**config.mk**
```make
export PLATFORM = ihp-sg13g2
export DESIGN_NAME = serial_word_framer
export DESIGN_NICKNAME = d
export VERILOG_FILES = /design/src/rtl/serial_pkg.sv /design/src/rtl/piso_shifter.sv /design/src/rtl/serial_word_framer.sv
export SDC_FILE = /design/constraint.sdc
export NUM_CORES = 1
export LEC_CHECK = 0
export ABC_AREA = 1
export BUFFER_PORTS_ARGS = -buffer_cell sg13g2_buf_2
export CAP_MARGIN = 20
export CELL_PAD_IN_SITES_DETAIL_PLACEMENT = 0
export CELL_PAD_IN_SITES_GLOBAL_PLACEMENT = 2
export CORE_MARGIN = 20
export CORE_UTILIZATION = 35
export DETAILED_ROUTE_END_ITERATION = 7
export PLACE_DENSITY_LB_ADDON = 0.2
export SLEW_MARGIN = 5
export SYNTH_ARGS = -nofsm -noshare
export SYNTH_HDL_FRONTEND = slang
export SYNTH_SLANG_ARGS = --single-unit
```
**constraint.sdc**
```tcl
create_clock -name clk -period 0.93 [get_ports clk]
set_input_delay 0.186 -clock clk [delete_from_list [all_inputs] [get_ports clk]]
set_output_delay 0.186 -clock clk [all_outputs]
set_load 0.01 [all_outputs]
```
**src/rtl/serial_pkg.sv**
```systemverilog
`default_nettype none
// ============================================================================
//  Module   : serial_pkg
//  Purpose  : Shared types and helpers for the serial framing datapath.
//             Provides the framer state encoding and the frame-length helper.
//  Revision : 1.0 - initial release
// ============================================================================
package serial_pkg;

    // Framer state: IDLE = nothing on the line, DATA = data bits on x,
    // PAR = the even-parity bit on x.
    typedef enum logic [1:0] {
        IDLE = 2'd0,
        DATA = 2'd1,
        PAR  = 2'd2
    } state_e;

    // Number of x_valid cycles one frame occupies.
    function automatic int frame_len(input int width, input int parity_en);
        return width + ((parity_en != 0) ? 1 : 0);
    endfunction

endpackage
`default_nettype wire

```
**src/rtl/piso_shifter.sv**
```systemverilog
`default_nettype none
// ============================================================================
//  Module   : piso_shifter
//  Purpose  : Parallel-in / serial-out shift register. Holds the word being
//             serialized; sout is always the bit at the head of the register.
//  Ports    : clk, rst_n  - clock, asynchronous active-low reset
//             load        - capture d (has priority over shift)
//             shift       - advance the register by one bit, filling with 0
//             d [WIDTH]   - parallel load value
//             sout        - head bit (bit 0 if LSB-first, bit WIDTH-1 if not)
//  Revision : 1.0 - initial release
// ============================================================================
module piso_shifter
    import serial_pkg::*;
#(
    parameter int WIDTH     = 8,
    parameter bit MSB_FIRST = 1'b0
) (
    input  logic             clk,
    input  logic             rst_n,
    input  logic             load,
    input  logic             shift,
    input  logic [WIDTH-1:0] d,
    output logic             sout
);

    logic [WIDTH-1:0] sr_q;
    logic [WIDTH-1:0] sr_d;
    logic [WIDTH-1:0] sr_shifted;

    generate
        if (MSB_FIRST) begin : g_msb_first
            assign sr_shifted = {sr_q[WIDTH-2:0], 1'b0};
            assign sout       = sr_q[WIDTH-1];
        end else begin : g_lsb_first
            assign sr_shifted = {1'b0, sr_q[WIDTH-1:1]};
            assign sout       = sr_q[0];
        end
    endgenerate

    always_comb begin
        sr_d = sr_q;
        if (load) begin
            sr_d = d;
        end else if (shift) begin
            sr_d = sr_shifted;
        end
    end

    always_ff @(posedge clk or negedge rst_n) begin
        if (!rst_n) begin
            sr_q <= '0;
        end else begin
            sr_q <= sr_d;
        end
    end

endmodule
`default_nettype wire

```
**src/rtl/serial_word_framer.sv**
```systemverilog
`default_nettype none
// ============================================================================
//  Module   : serial_word_framer
//  Purpose  : Accepts a parallel word over valid/ready and sends it out one
//             bit per clock on x, optionally followed by an even-parity bit.
//             Back-to-back words are accepted in the frame_end cycle so
//             consecutive frames leave no gap on the line.
//  Ports    : clk, rst_n          - clock, asynchronous active-low reset
//             din, din_valid      - word to send and its qualifier
//             din_ready           - word can be accepted this cycle
//             x, x_valid          - registered serial bit and its qualifier
//             frame_start         - first bit of a frame
//             frame_end           - last bit of a frame (parity if enabled)
//             busy                - a frame is on the line (equals x_valid)
//  Revision : 1.0 - initial release
// ============================================================================
module serial_word_framer
    import serial_pkg::*;
#(
    parameter int WIDTH     = 8,
    parameter bit MSB_FIRST = 1'b0,
    parameter bit PARITY_EN = 1'b1
) (
    input  logic             clk,
    input  logic             rst_n,
    input  logic [WIDTH-1:0] din,
    input  logic             din_valid,
    output logic             din_ready,
    output logic             x,
    output logic             x_valid,
    output logic             frame_start,
    output logic             frame_end,
    output logic             busy
);

    localparam int                   c_cnt_w    = $clog2(WIDTH);
    localparam logic [c_cnt_w-1:0]   c_last_bit = c_cnt_w'(WIDTH - 1);

    state_e               state_q, state_d;
    logic [c_cnt_w-1:0]   cnt_q,   cnt_d;
    logic                 par_q,   par_d;
    logic                 x_q,     x_d;
    logic                 fs_q,    fs_d;

    logic                 accept;
    logic                 last_data;
    logic                 sh_load;
    logic                 sh_shift;
    logic                 sh_out;
    logic                 first_bit;
    logic [WIDTH-1:0]     load_word;

    // The first bit goes straight into x_q at the accept edge, so the
    // shifter is loaded with the word already advanced by one position;
    // its head then always holds the bit that x_q takes next.
    generate
        if (MSB_FIRST) begin : g_msb_first
            assign first_bit = din[WIDTH-1];
            assign load_word = {din[WIDTH-2:0], 1'b0};
        end else begin : g_lsb_first
            assign first_bit = din[0];
            assign load_word = {1'b0, din[WIDTH-1:1]};
        end
    endgenerate

    piso_shifter #(
        .WIDTH     (WIDTH),
        .MSB_FIRST (MSB_FIRST)
    ) u_piso_shifter (
        .clk   (clk),
        .rst_n (rst_n),
        .load  (sh_load),
        .shift (sh_shift),
        .d     (load_word),
        .sout  (sh_out)
    );

    assign last_data   = (state_q == DATA) && (cnt_q == c_last_bit);
    assign frame_end   = PARITY_EN ? (state_q == PAR) : last_data;
    assign din_ready   = (state_q == IDLE) || frame_end;
    assign accept      = din_valid && din_ready;

    assign x           = x_q;
    assign x_valid     = (state_q != IDLE);
    assign busy        = x_valid;
    assign frame_start = fs_q;

    always_comb begin
        state_d  = state_q;
        cnt_d    = cnt_q;
        par_d    = par_q;
        x_d      = 1'b0;
        fs_d     = 1'b0;
        sh_load  = 1'b0;
        sh_shift = 1'b0;

        case (state_q)
            IDLE: begin
                state_d = IDLE;
            end
            DATA: begin
                if (cnt_q != c_last_bit) begin
                    cnt_d    = cnt_q + 1'b1;
                    x_d      = sh_out;
                    sh_shift = 1'b1;
                end else if (PARITY_EN) begin
                    state_d = PAR;
                    x_d     = par_q;
                end else begin
                    state_d = IDLE;
                end
            end
            PAR: begin
                state_d = IDLE;
            end
            default: begin
                state_d = IDLE;
            end
        endcase

        // Accept is only possible in IDLE or in the frame_end cycle, so it
        // cleanly overrides whatever the frame in flight would do next.
        if (accept) begin
            state_d = DATA;
            cnt_d   = '0;
            par_d   = ^din;
            x_d     = first_bit;
            fs_d    = 1'b1;
            sh_load = 1'b1;
        end
    end

    always_ff @(posedge clk or negedge rst_n) begin
        if (!rst_n) begin
            state_q <= IDLE;
            cnt_q   <= '0;
            par_q   <= 1'b0;
            x_q     <= 1'b0;
            fs_q    <= 1'b0;
        end else begin
            state_q <= state_d;
            cnt_q   <= cnt_d;
            par_q   <= par_d;
            x_q     <= x_d;
            fs_q    <= fs_d;
        end
    end

endmodule
`default_nettype wire

```
==> results of run 1 <==
[cells in the mapped netlist]
cell type	number
nand2_2	3
inv_1	6
o21ai_1	8
a21oi_2	1
nor2b_1	1
buf_1	2
nand2_1	16
xnor2_1	5
dfrbpq_1	15
nor2_2	1
nor3_1	1
nand3_1	3
xor2_1	4
inv_4	1
buf_8	1
inv_2	1
a21oi_1	7
nand2b_2	2
nand2b_1	2
nor2_1	7
a22oi_1	1
[cell families (layout without fill, tap and decap cells)]
| family | count (synthesis) | in the layout |
|---|---|---|
| AND/OR/NAND/NOR | 36 | 36 |
| buffers and inverters | 11 | 41 |
| flip-flops | 15 | 15 |
| AO/OA/AOI/OAI | 17 | 17 |
| XOR/XNOR | 9 | 9 |
[how the worst max path moves through the flow]
| stage | cells after the start | endpoint | startpoint | slack [ps] |
|---|---|---|---|---|
| global route | 7 | u_piso_shifter.sr_q[1] | cnt_q[0] | -20 |
| floorplan | 8 | u_piso_shifter.sr_q[5] | state_q[0] | 80 |
| global placement | 7 | u_piso_shifter.sr_q[5] | din_valid | 70 |
| detailed placement | 8 | u_piso_shifter.sr_q[5] | state_q[0] | 20 |
| finish | 8 | u_piso_shifter.sr_q[3] | state_q[0] | 50 |
| CTS | 8 | u_piso_shifter.sr_q[5] | state_q[0] | 6 |
[power groups by stage]
stage          Combinational, mW  Clock, mW  Sequential, mW
6_report                   0.962      0.258            1.38
5_1_grt                     1.07      0.284            1.40
4_1_cts                    0.886      0.262            1.37
3_5_place_dp               0.887          0            1.38
3_3_place_gp               0.870          0            1.38
2_1_floorplan              0.581          0            1.38
[registers in the layout, indices dropped and copies added, names as in the netlist]
name                 count
x                        1
state_q                  2
par_q                    1
u_piso_shifter.sr_q      7
cnt_q                    3
frame_start              1
[layer usage]
layer	wire [microns]	share of wire, %	global-route usage (%)	vias to the layer above
Metal1	-	-	-	352
Metal3	1110	45	5.44	11
Metal2	1350	54	9.25	255
Metal4	17	0.69	0	0
Metal5	0	0	0	-
[cell type report]
| type | instances | area (sq um) |
|---|---|---|
| inverters | 8 | 52.6 |
| multi-input cells | 62 | 595 |
| repair buffers | 27 | 276 |
| flip-flops and latches | 15 | 740 |
| clock inverters | 1 | 5.44 |
| fillers | 255 | 2120 |
| clock buffers | 5 | 45.4 |
[per-stage QoR]
step           util (%)  worst slack [ps]  instances
4_1_cts            43.7              5.59        116
6_report           44.7              46.3        118
3_3_place_gp       42.4              71.5        110
3_5_place_dp       42.4              23.3        110
2_1_floorplan         -              77.4         88
5_1_grt            44.7             -16.4        118
[worst min-delay path: stages]
cell,delay (ps)
buf_2,60
nand2_1,40
o21ai_1,40
[repair_timing]
action	4_1_cts	5_1_grt
endpoints found under the hold margin	0	0
setup buffers	0	2
resized for setup	0	7
endpoints found under the setup margin	0	5
==> results.py, run 1 <==
metrics = {
    "power_and_ir_drop": {
        "ir_drop_v": 0.0123,
        "seq_power_share_pct": 53.1,
        "pwr-share-clk_pct": 9.9,
        "power.switching_uw": 732,
        "p_per_area_nw_per_um2": 1520,
        "leakage_nw": 138,
        "p_int_mw": 1.87,
        "power_mw": 2.60,
        "comb_power_share_pct": 37.0,
        "p_sw_share_pct": 28.1,
    },
    "floorplan": {
        "std_cell_rows": 16,
        "ioPinCount": 17,
        "die_y_microns": 104,
        "dieWidth_microns": 104,
        "die_area_sq_um": 10700,
        "core-area_sq_um": 3830,
        "initial_core_util_pct": 37.0,
        "n_tap_cell": 0,
    },
    "route": {
        "dr.pass1.iters": 4,
        "avgViaCountPerCell": 5.24,
        "drc": 0,
        "num_vias": 618,
        "drt-total-wl_microns": 2480,
        "drt-initial-drc-count": 29,
        "ant_nets": 0,
        "wire_per_inst_microns": 21.0,
    },
    "sta": {
        "skew_ps": 5.37,
        "drv_slew": 0,
        "setup_viol": 0,
        "drv_fanout": 0,
        "max_slew.worst_pin.slew_ps": 138,
        "finalCritPeriodShare_pct": 95.0,
        "relSlewSlack_pct": 94.5,
        "hold_viol_final": 0,
        "fin_hold_ws_ps": 173,
        "fin_setup_tns_ps": 0,
        "fmaxAchievable_mhz": 1130,
        "post-route-min-period_ps": 884,
    },
    "clock_tree": {
        "clk_pin_slew_ps": 50,
        "cts_buffer_depth": 2,
        "cts_tree": "done",
        "cts.sinks": 15,
        "root_buffer": "buf_2",
        "numCtsBuffers": 5,
        "htree_levels": 2,
        "clk_latency_ps": 190,
        "ctsHoldBuffers": 0,
    },
    "logic_synthesis": {
        "synth_top_area_share_pct": 51.8,
        "synth.avg_cell_area_sq_um": 16.1,
        "synthTopCellsByArea": "dfrbpq_1 52%, nand2_1 8.2%, o21ai_1 5.1%",
        "synthSimpleGateAreaFrac_pct": 21.4,
        "synth_fp_nets": 99,
        "seq_area_frac_synth_pct": 51.8,
        "muxShareOfSynthArea_pct": 0,
        "post-synth-top-area-cell": "dfrbpq_1",
        "synth-compound-area-share_pct": 11.4,
        "syn_area_sq_um": 1420,
        "synth_xor_area_share_pct": 9.21,
        "synth-seq-cells": 15,
        "yosysWarnings": 1,
        "synth_comb_area_leader": "simple AND/OR/NAND/NOR gates",
        "syn_inst": 88,
        "yosysUniqueCellTypes": 21,
    },
    "cells_and_area": {
        "layout_common_cells": "23 x buf_2, 16 x nand2_1, 12 x dfrbpq_1",
        "final_common_cell": "buf_2",
        "diodes": 0,
        "final_area_sq_um": 1710,
        "synthToLayoutAreaGrowth_pct": 20.8,
        "drive_gt1_share_pct": 33.9,
        "fin_nets": 130,
    },
    "critical_path": {
        "worst_path_max_delay_cell": "dfrbpq_2",
        "cp_num_buf_inv": 3,
        "path_common_cell": "nand2b_2",
        "critical_path_class": "flip-flop to flip-flop",
        "ff2ff_setup_slack_ps": 50,
        "crit_path_start_kind": "flip-flop",
        "slowest_delay_ps": 210,
        "cp_max_fo": 6,
        "path_cells": "inv_4 -> nor2_2 -> inv_2 -> a21oi_2 -> nand2b_2 -> buf_1 -> nand2b_2 -> o21ai_1",
        "reg2reg_to": "u_piso_shifter.sr_q[3]",
        "crit_family": "simple AND/OR/NAND/NOR gates",
        "reg2reg_depth": 8,
        "worstPathRequired_ps": 990,
        "timing.rr.start": "state_q[0]",
        "cp-end-kind": "flip-flop",
        "crit_arrival_ps": 940,
    },
    "global_routing": {
        "grt_pass1_wl_microns": 3990,
        "grt_antenna_before_repair": 0,
        "grt_pass1_vias": 667,
        "globalRouteOverflowTotal": 0,
        "grt_max_degree": 9,
        "track_usage_pct": 3.54,
    },
    "hold_path": {
        "hold_depth": 3,
        "min_to": "u_piso_shifter.sr_q[6]",
        "hp-start": "din[7]",
        "hold_path.class": "input port to flip-flop",
    },
    "status": {
        "outcome": "finished clean",
    },
    "placed_design": {
        "placed_area_sq_um": 1620,
        "gp_congestion": 0.509,
        "io_buffers": 16,
        "dp_hpwl_microns": 1870,
    },
    "run": {
        "maxCapViolCount": 0,
    },
}
Power figures use the tool's default switching activity.
==> run 2: changes to the inputs <==
--- a/config.mk
+++ b/config.mk
@@ -13,7 +13,7 @@
 export CORE_MARGIN = 20
 export CORE_UTILIZATION = 35
 export DETAILED_ROUTE_END_ITERATION = 7
-export PLACE_DENSITY_LB_ADDON = 0.2
+export PLACE_DENSITY = 0.86
 export SLEW_MARGIN = 5
 export SYNTH_ARGS = -nofsm -noshare
 export SYNTH_HDL_FRONTEND = slang
==> results.py, run 2 (synthesized netlist as in run 1, its figures left out) <==
metrics = {
    "sta": {
        "fin_hold_ws_ps": 177,
        "setup_viol": 0,
        "max_slew.worst_pin.slew_ps": 138,
        "hold_viol_final": 0,
        "skew_ps": 8.26,
        "drv_fanout": 0,
        "fin_setup_tns_ps": 0,
        "drv_slew": 0,
        "finalCritPeriodShare_pct": 94.3,
        "post-route-min-period_ps": 877,
        "fmaxAchievable_mhz": 1140,
        "setup_slack_ps": 53.0,
        "relSlewSlack_pct": 94.5,
    },
    "route": {
        "drc": 0,
        "drt-total-wl_microns": 2440,
        "dr.pass1.iters": 4,
        "ant_nets": 0,
        "drt-initial-drc-count": 29,
        "num_vias": 628,
        "wire_per_inst_microns": 20.7,
        "avgViaCountPerCell": 5.32,
    },
    "power_and_ir_drop": {
        "pwr-share-clk_pct": 10.2,
        "seq_power_share_pct": 54.4,
        "leakage_nw": 139,
        "ir_drop_v": 0.00827,
        "p_sw_share_pct": 28.0,
        "p_int_mw": 1.82,
        "power_mw": 2.53,
        "comb_power_share_pct": 35.4,
        "p_per_area_nw_per_um2": 1490,
        "power.switching_uw": 708,
    },
    "clock_tree": {
        "cts_tree": "done",
        "clk_latency_ps": 190,
        "root_buffer": "buf_2",
        "htree_levels": 2,
        "clk_pin_slew_ps": 50,
        "cts_buffer_depth": 2,
        "numCtsBuffers": 5,
        "cts.sinks": 15,
    },
    "critical_path": {
        "cp_max_fo": 6,
        "crit_arrival_ps": 940,
        "cp-end-kind": "flip-flop",
        "critical_path_class": "flip-flop to flip-flop",
        "crit_path_start_kind": "flip-flop",
        "worstPathRequired_ps": 990,
    },
    "floorplan": {
        "core-area_sq_um": 3830,
        "std_cell_rows": 16,
        "dieWidth_microns": 104,
        "die_area_sq_um": 10700,
        "n_tap_cell": 0,
        "die_y_microns": 104,
        "initial_core_util_pct": 37.0,
        "ioPinCount": 17,
    },
    "cells_and_area": {
        "top_register": "u_piso_shifter.sr_q",
        "diodes": 0,
        "synthToLayoutAreaGrowth_pct": 19.4,
        "final_common_cell": "buf_2",
        "largest_register_ff_count": 7,
        "layout_common_cells": "23 x buf_2, 16 x nand2_1, 13 x dfrbpq_1",
        "top_regs": "u_piso_shifter.sr_q x7, cnt_q x3, state_q x2",
        "drive_gt1_share_pct": 31.4,
        "fin_nets": 130,
        "post-route-util_pct": 44.2,
    },
    "placed_design": {
        "place_ws_ps": -1.18,
        "io_buffers": 16,
        "dp_hpwl_microns": 1930,
        "gp_congestion": 0.494,
    },
    "global_routing": {
        "grt_max_degree": 9,
        "grt_antenna_before_repair": 0,
        "globalRouteOverflowTotal": 0,
        "grt_pass1_wl_microns": 3850,
        "track_usage_pct": 3.45,
        "grt_pass1_vias": 676,
    },
    "status": {
        "outcome": "finished clean",
    },
    "hold_path": {
        "hold_path.class": "input port to flip-flop",
    },
    "run": {
        "maxCapViolCount": 0,
    },
}
run 2: cell count changes in the layout (fill, tap and decap cells not counted):
cell	change
buf_1	+1
buf_8	-1
dfrbpq_1	+1
dfrbpq_2	-1
inv_1	+1
inv_2	-1
run 2: critical path: stages, from the launching register on:
cell and delay, ps:
dfrbpq_1 210, inv_4 40, nor2_2 60, inv_2 50, a21oi_2 60, nand2b_2 130, buf_2 110, nand2b_2 40
o21ai_1 40
run 2: final cells by class:
type | count | area, sq um
Multi-Input combinational cell | 62 | 595
Timing Repair Buffer | 27 | 259
Clock buffer | 5 | 45.4
Fill cell | 254 | 2140
Inverter | 8 | 50.8
Clock inverter | 1 | 5.44
Sequential cell | 15 | 738
run 2: power by group through the flow:
stage | sequential (mW) | combinational, mW | clock (mW)
6_report | 1.38 | 0.895 | 0.258
5_1_grt | 1.39 | 1.01 | 0.294
4_1_cts | 1.37 | 0.870 | 0.266
3_5_place_dp | 1.38 | 0.867 | 0
3_3_place_gp | 1.38 | 0.843 | 0
2_1_floorplan | 1.38 | 0.581 | 0
run 2: what timing repair did:
| action | in CTS | in global routing |
|---|---|---|
| endpoints found under the setup margin | 0 | 8 |
| hold buffers | 0 | 0 |
| gates resized for setup | 0 | 6 |
| setup buffers | 0 | 2 |
run 2: final timing paths:
path | start | to | slack (ps) | cells past startpoint
max | state_q[0] | u_piso_shifter.sr_q[3] | 50 | 8
min | din[7] | u_piso_shifter.sr_q[6] | 180 | 3
max reg2reg | state_q[0] | u_piso_shifter.sr_q[3] | 50 | 8
min reg2reg | par_q | par_q | 300 | 2
max in group asynchronous | rst_n | u_piso_shifter.sr_q[5] | 510 | 2
min in group asynchronous | rst_n | cnt_q[0] | 240 | 1
run 2: per-layer routing:
metal | vias to the layer above | wire, microns | GRT usage, % | part of all wire (%)
Metal3 | 4 | 1130 | 5.64 | 46
Metal2 | 273 | 1280 | 8.52 | 53
Metal5 | - | 0 | 0 | 0
Metal1 | 351 | - | - | -
Metal4 | 0 | 27 | 0 | 1.1
run 2: metrics by stage:
step                std cells  instance area [sq um]
floorplan                  88                   1420
global placement          110                   1610
detailed placement        110                   1610
CTS                       116                   1670
global route              118                   1690
finish                    118                   1690
